<file path="src/rtl/sequenciador_cp_if.sv">
// Bundle of control strobes, targets and status between the control unit and the
// program-counter sequencer. The master side drives strobes; the slave side is the sequencer.
interface sequenciador_cp_if #(
    parameter int ADDR_WIDTH  = 9,
    parameter int STACK_DEPTH = 8
);
    logic                             Jump;
    logic                             Branch;
    logic                             BranchNE;
    logic                             zero;
    logic                             Jal;
    logic                             Jr;
    logic                             OpHalt;
    logic                             stall;
    logic                             resume;
    logic [ADDR_WIDTH-1:0]            desvio;
    logic [ADDR_WIDTH-1:0]            leitura1;
    logic [ADDR_WIDTH-1:0]            end_instrucao;
    logic [ADDR_WIDTH-1:0]            end_retorno;
    logic                             halted;
    logic                             falha;
    logic                             pilha_vazia;
    logic                             pilha_cheia;
    logic [$clog2(STACK_DEPTH):0]     profundidade;

    modport master (
        output Jump, Branch, BranchNE, zero, Jal, Jr, OpHalt, stall, resume, desvio, leitura1,
        input  end_instrucao, end_retorno, halted, falha, pilha_vazia, pilha_cheia, profundidade
    );

    modport slave (
        input  Jump, Branch, BranchNE, zero, Jal, Jr, OpHalt, stall, resume, desvio, leitura1,
        output end_instrucao, end_retorno, halted, falha, pilha_vazia, pilha_cheia, profundidade
    );
endinterface

</file>
<file path="src/rtl/sequenciador_cp.sv">
// Program-counter sequencer: prioritised next-address selection, optional return-address
// stack for Jal/Jr, halt/resume handling and a sticky stack-fault state.
module sequenciador_cp #(
    parameter int ADDR_WIDTH  = 9,
    parameter int STACK_DEPTH = 8,
    parameter int RETURN_MODE = 1,
    parameter int RESET_ADDR  = 0
) (
    input  logic                 clock,
    input  logic                 reset_n,
    sequenciador_cp_if.slave     bus
);
    localparam int PW = $clog2(STACK_DEPTH);
    localparam int CW = PW + 1;

    typedef enum logic [1:0] {
        ST_RUN   = 2'd0,
        ST_HALT  = 2'd1,
        ST_FAULT = 2'd2
    } state_t;

    state_t                state_q, state_d;
    logic [ADDR_WIDTH-1:0] pc_q, pc_d;
    logic [CW-1:0]         count_q, count_d;
    logic                  push_en;
    logic [ADDR_WIDTH-1:0] pc_plus1;
    logic [PW-1:0]         top_idx;
    logic [PW-1:0]         push_idx;
    logic [ADDR_WIDTH-1:0] stack_mem [STACK_DEPTH];

    assign pc_plus1 = pc_q + ADDR_WIDTH'(1);
    assign push_idx = count_q[PW-1:0];
    assign top_idx  = count_q[PW-1:0] - PW'(1);

    always_ff @(posedge clock or negedge reset_n) begin
        if (!reset_n) begin
            state_q <= ST_RUN;
            pc_q    <= ADDR_WIDTH'(RESET_ADDR);
            count_q <= '0;
        end else begin
            state_q <= state_d;
            pc_q    <= pc_d;
            count_q <= count_d;
        end
    end

    // Stack contents need no reset; only the count defines which entries are valid.
    always_ff @(posedge clock) begin
        if (push_en)
            stack_mem[push_idx] <= pc_plus1;
    end

    always_comb begin
        state_d = state_q;
        pc_d    = pc_q;
        count_d = count_q;
        push_en = 1'b0;
        case (state_q)
            ST_RUN: begin
                if (!bus.stall) begin
                    if (bus.OpHalt) begin
                        state_d = ST_HALT;
                    end else if (bus.Jr) begin
                        if (RETURN_MODE == 0) begin
                            pc_d = bus.leitura1;
                        end else if (count_q == '0) begin
                            state_d = ST_FAULT;
                        end else begin
                            pc_d    = stack_mem[top_idx];
                            count_d = count_q - CW'(1);
                        end
                    end else if (bus.Jal) begin
                        if (RETURN_MODE == 0) begin
                            pc_d = bus.desvio;
                        end else if (count_q == CW'(STACK_DEPTH)) begin
                            state_d = ST_FAULT;
                        end else begin
                            pc_d    = bus.desvio;
                            push_en = 1'b1;
                            count_d = count_q + CW'(1);
                        end
                    end else if (bus.Jump) begin
                        pc_d = bus.desvio;
                    end else if (bus.Branch && bus.zero) begin
                        pc_d = bus.desvio;
                    end else if (bus.BranchNE && !bus.zero) begin
                        pc_d = bus.desvio;
                    end else begin
                        pc_d = pc_plus1;
                    end
                end
            end
            ST_HALT: begin
                if (bus.resume) begin
                    pc_d    = pc_plus1;
                    state_d = ST_RUN;
                end
            end
            default: begin
            end
        endcase
    end

    assign bus.end_instrucao = pc_q;
    assign bus.end_retorno   = pc_plus1;
    assign bus.halted        = (state_q == ST_HALT);
    assign bus.falha         = (state_q == ST_FAULT);
    assign bus.pilha_vazia   = (count_q == '0);
    assign bus.pilha_cheia   = (count_q == CW'(STACK_DEPTH));
    assign bus.profundidade  = count_q;
endmodule
</file>
<file path="src/flat_wrapper.sv">
// flat-port wrapper written by rule: the top's interface ports become plain ports
module sequenciador_cp_flat 
#(
    parameter int ADDR_WIDTH  = 9,
    parameter int STACK_DEPTH = 8,
    parameter int RETURN_MODE = 1,
    parameter int RESET_ADDR  = 0
)
  (clock, reset_n, bus_Jump, bus_Branch, bus_BranchNE, bus_zero, bus_Jal, bus_Jr, bus_OpHalt, bus_stall, bus_resume, bus_desvio, bus_leitura1, bus_end_instrucao, bus_end_retorno, bus_halted, bus_falha, bus_pilha_vazia, bus_pilha_cheia, bus_profundidade);
  sequenciador_cp_if #(.ADDR_WIDTH(ADDR_WIDTH), .STACK_DEPTH(STACK_DEPTH)) bus_i ();
  input  logic clock;
  input  logic reset_n;
  input wire logic [$bits(bus_i.Jump)-1:0] bus_Jump;
  input wire logic [$bits(bus_i.Branch)-1:0] bus_Branch;
  input wire logic [$bits(bus_i.BranchNE)-1:0] bus_BranchNE;
  input wire logic [$bits(bus_i.zero)-1:0] bus_zero;
  input wire logic [$bits(bus_i.Jal)-1:0] bus_Jal;
  input wire logic [$bits(bus_i.Jr)-1:0] bus_Jr;
  input wire logic [$bits(bus_i.OpHalt)-1:0] bus_OpHalt;
  input wire logic [$bits(bus_i.stall)-1:0] bus_stall;
  input wire logic [$bits(bus_i.resume)-1:0] bus_resume;
  input wire logic [$bits(bus_i.desvio)-1:0] bus_desvio;
  input wire logic [$bits(bus_i.leitura1)-1:0] bus_leitura1;
  output wire logic [$bits(bus_i.end_instrucao)-1:0] bus_end_instrucao;
  output wire logic [$bits(bus_i.end_retorno)-1:0] bus_end_retorno;
  output wire logic [$bits(bus_i.halted)-1:0] bus_halted;
  output wire logic [$bits(bus_i.falha)-1:0] bus_falha;
  output wire logic [$bits(bus_i.pilha_vazia)-1:0] bus_pilha_vazia;
  output wire logic [$bits(bus_i.pilha_cheia)-1:0] bus_pilha_cheia;
  output wire logic [$bits(bus_i.profundidade)-1:0] bus_profundidade;
  assign bus_i.Jump = bus_Jump;
  assign bus_i.Branch = bus_Branch;
  assign bus_i.BranchNE = bus_BranchNE;
  assign bus_i.zero = bus_zero;
  assign bus_i.Jal = bus_Jal;
  assign bus_i.Jr = bus_Jr;
  assign bus_i.OpHalt = bus_OpHalt;
  assign bus_i.stall = bus_stall;
  assign bus_i.resume = bus_resume;
  assign bus_i.desvio = bus_desvio;
  assign bus_i.leitura1 = bus_leitura1;
  assign bus_end_instrucao = bus_i.end_instrucao;
  assign bus_end_retorno = bus_i.end_retorno;
  assign bus_halted = bus_i.halted;
  assign bus_falha = bus_i.falha;
  assign bus_pilha_vazia = bus_i.pilha_vazia;
  assign bus_pilha_cheia = bus_i.pilha_cheia;
  assign bus_profundidade = bus_i.profundidade;
  sequenciador_cp #(.ADDR_WIDTH(ADDR_WIDTH), .STACK_DEPTH(STACK_DEPTH), .RETURN_MODE(RETURN_MODE), .RESET_ADDR(RESET_ADDR)) u_core (.clock(clock), .reset_n(reset_n), .bus(bus_i));
endmodule
</file>
<file path="config.mk">
export PLATFORM = asap7
export DESIGN_NAME = sequenciador_cp_flat
export DESIGN_NICKNAME = d
export VERILOG_FILES = /design/src/rtl/sequenciador_cp_if.sv /design/src/rtl/sequenciador_cp.sv /design/src/flat_wrapper.sv
export SDC_FILE = /design/constraint.sdc
export NUM_CORES = 1
export LEC_CHECK = 0
export BUFFER_PORTS_ARGS = -buffer_cell BUFx2_ASAP7_75t_R
export CAP_MARGIN = 5
export CORE_MARGIN = 2
export CORE_UTILIZATION = 50
export CORNER = TC
export CTS_BUF_LIST = BUFx16f_ASAP7_75t_R
export CTS_CLUSTER_SIZE = 14
export DETAILED_ROUTE_END_ITERATION = 7
export PLACE_DENSITY = 0.74
export SYNTH_ARGS = -nofsm -noshare
export SYNTH_HDL_FRONTEND = slang
export SYNTH_SLANG_ARGS = --single-unit
</file>
<file path="constraint.sdc">
# times in ps, capacitances in fF
create_clock -name clock -period 310 [get_ports clock]
set_input_delay 46.5 -clock clock [delete_from_list [all_inputs] [get_ports clock]]
set_output_delay 46.5 -clock clock [all_outputs]
set_load 1 [all_outputs]
</file>
==> impl_metrics.tcl <==
set metrics [dict create \
    grt_pass1_wl_um 2400 \
    synth_flop_cell "DFFHQNx1" \
    clockPowerShare_pct 52.9 \
    fp.dieH_um 15.7 \
    fin_nets 622 \
    seqCellArea_um2 26.7 \
    most-common-layout-cells "NAND2x1 (84), OA21x2 (81), DFFHQNx1 (72)" \
    p_switching_w 0.000152 \
    yosys.area.top_type "DFFHQNx1" \
    via_per_inst 7.40 \
    layout-drive-gt1-share_pct 46.1 \
    synth_warnings 1 \
    cp_max_fo 3 \
    ant_nets 0 \
    grt_busiest_layer "M2" \
    slew_headroom_pct 77.8 \
    worst_hold_slack_ps 1.34 \
    yosysSeqAreaShare_pct 39.3 \
    grt_max_degree 19 \
    first_global_vias 4499 \
    synth-seq-cells 87 \
    syn2layout_area_growth_pct 18.4 \
    finalHoldViolCount 0 \
    combPwrFrac_pct 3.2 \
    final_core_util_pct 61.4 \
    clkTransAtPathRegs_ps 12 \
    multi_input_area_um2 36.4 \
    synth.avg_cell_area_um2 0.134 \
    routabilityCongestion 0.586 \
    nFillCells 684 \
    cts_tree "done" \
    hold_path_class "in2async" \
    slowest_delay_ps 61 \
    synthTopCellsByArea "DFFHQNx1 (31%), OA21x2 (12%), NAND2x1 (11%)" \
    postLayoutCellArea_um2 80.5 \
    end_kind "output pin" \
    cap_viol_max_count 0 \
    grt_setup_unrepaired "true" \
    async_reset_ff_share_pct 17.2 \
    grt_use_m4_pct 2.07 \
    numPortBuffers 45 \
    period_minus_slack_ps 340 \
    cts_max_level 3 \
    num_antenna_cells 0 \
    syn-instance-count 508 \
    outcome "finished with violations" \
    core_um2 131 \
    p_seq_share_pct 43.9 \
    cp_data_required_time_ps 264 \
    skew_ps 6.95 \
    dp_hpwl_um 1100 \
    dieArea_um2 245 \
    ctsLongestPathBuffers 2 \
    start_util_pct 51.9 \
    layout_commonest_cell "NAND2x1" \
    synth_cell_types 42 \
    cts_root_buffer "BUFx16f" \
    min_period_over_period_pct 110 \
    remaining_drc_errors 0 \
    clk_latency_ps 51 \
    use_m2_pct 18.6 \
    critical_path_class "reg2out" \
    max_slew.worst_pin.slew_ps 71.0 \
    numCtsBuffers 9 \
    power_w 0.000731 \
    vdd_drop_max_v 0.00395 \
    place_area_um2 75.1 \
    routedWlPerCell_um 2.29 \
    grt_usage_pct 7.71 \
    violations "setup timing" \
    netlist_area_um2 68.0 \
    internal-power_w 0.000579 \
    overflow 0 \
    first_pass_iters 3 \
    crit_slowest_cell "DFFASRHQNx1" \
    chipWidth_um 15.7 \
    leakage_nw 92.1 \
    cts_sinks 87 \
    synth_top_area_share_pct 30.9 \
    switching_share_pct 20.8 \
    placementRows 42 \
    slew_violations 0 \
    fmax_mhz 2940 \
    wirelength_um 1560 \
    grt_use_m3_pct 15.1 \
    pre_cts_slack_ps -6.70 \
    crit_top_cell "OR4x1" \
    setup_viol 2 \
    pwr_density_cell_mw_per_mm2 9080 \
    start_kind "flop" \
    vias 5041 \
    cp_cell_sequence "OR4x1 > OR4x1 > NOR2x1 > XNOR2x2 > BUFx3" \
    io_pins 55 \
    drtIter0Drc 126 \
    cp.arrival_ps 294 \
    fin_ws_ps -30.1 \
]
==> path summary, 6_finish.rpt <==
check	from	endpoint	slack, ps	depth (start not counted)
max	u_core.bus.end_instrucao[3]$_DFFE_PN0P_	bus_end_retorno[8]	-30	5
min in group clock	bus_stall	u_core.state_q[1]$_DFFE_PN0P_	23	3
min	reset_n	u_core.bus.profundidade[0]$_DFFE_PN0P_	1	1
max in group asynchronous	reset_n	u_core.bus.end_instrucao[8]$_DFFE_PN0P_	285	1
min reg2reg	u_core.stack_mem[0][1]$_DFFE_PP_	u_core.stack_mem[0][1]$_DFFE_PP_	65	2
max reg2reg	u_core.bus.end_instrucao[3]$_DFFE_PN0P_	u_core.stack_mem[6][8]$_DFFE_PP_	6	7
==> repair_timing <==
action | CTS | global route
gates resized for setup | 6 | 2
setup buffers | 8 | 8
endpoints found under the setup margin | 7 | 12
pin swaps | 5 | 4
cloned | 0 | 0
hold buffers | 0 | 0
==> sequential cells by signal, indices dropped and copies added (netlist names) <==
signal / count
u_core.bus.profundidade: 4
u_core.bus.end_instrucao: 9
u_core.state_q: 2
u_core.stack_mem: 72
==> area by class of cell <==
class	count	share of cell area [%]
Clock inverter	4	0.344
Multi-Input combinational cell	349	45.2
Tie cell	15	0.815
Sequential cell	87	33.1
Timing Repair Buffer	104	11.6
Clock buffer	11	4.38
Tap cell	84	3.04
Inverter	27	1.49
==> power groups by stage <==
stage               clock [W]  sequential [W]  combinational [W]
finish               0.000386        0.000321          0.0000232
global route         0.000398        0.000320          0.0000243
CTS                  0.000387        0.000321          0.0000230
detailed placement          0        0.000329          0.0000228
global placement            0        0.000329          0.0000226
floorplan                   0        0.000329          0.0000147
==> logic make-up after synthesis <==
family / count (synthesis) / share of synthesized area (%)
xor+xnor: 12 / 2.85
buf+inv: 71 / 7.36
other cells: 1 / 0.0644
simple gates: 172 / 22.8
flops: 87 / 39.3
compound gates: 165 / 27.6
==> synthesized netlist by cell type, types with 2 or more instances <==
master,instances
OA22x2,11
OA222x2,4
AND3x1,14
AOI21x1,4
NOR2x1,7
BUFx6f,4
INVx1,26
AND4x1,2
AOI211x1,2
OAI22x1,7
OA211x2,8
DFFHQNx1,72
OR4x1,7
OAI21x1,7
DFFASRHQNx1,15
BUFx2,21
OR3x1,15
OA21x2,81
OR5x1,2
AND2x2,29
XOR2x2,2
AO21x1,25
AO221x1,7
NAND2x1,84
OR2x2,6
XNOR2x2,9
AND5x1,2
AO32x1,4
BUFx3,18
==> critical path, delay by kind of cell, from the launching register on <==
kind                      cells  cell delay (ps)
DFF                           1               61
and+or+nand+nor               3              121
buffers and inverters         1               21
xor gates and xnor gates      1               42
==> routing by layer <==
metal  vias up  share of wire (%)  routed length, µm
M5           0                2.4                 37
M2        2766                 39                602
M4          37                 11                179
M1        1901                  -                  -
M6           0                  0                  0
M7           -                  0                  0
M3         337                 47                740
==> through the flow <==
stage | setup TNS (ps) | instances
final | -47.4 | 681
after detailed placement | -6.70 | 653
after floorplan | 0 | 522
after global routing | -68.6 | 681
after CTS | -42.3 | 673
after global placement | -1.95 | 653
Power figures use the tool's default switching activity.
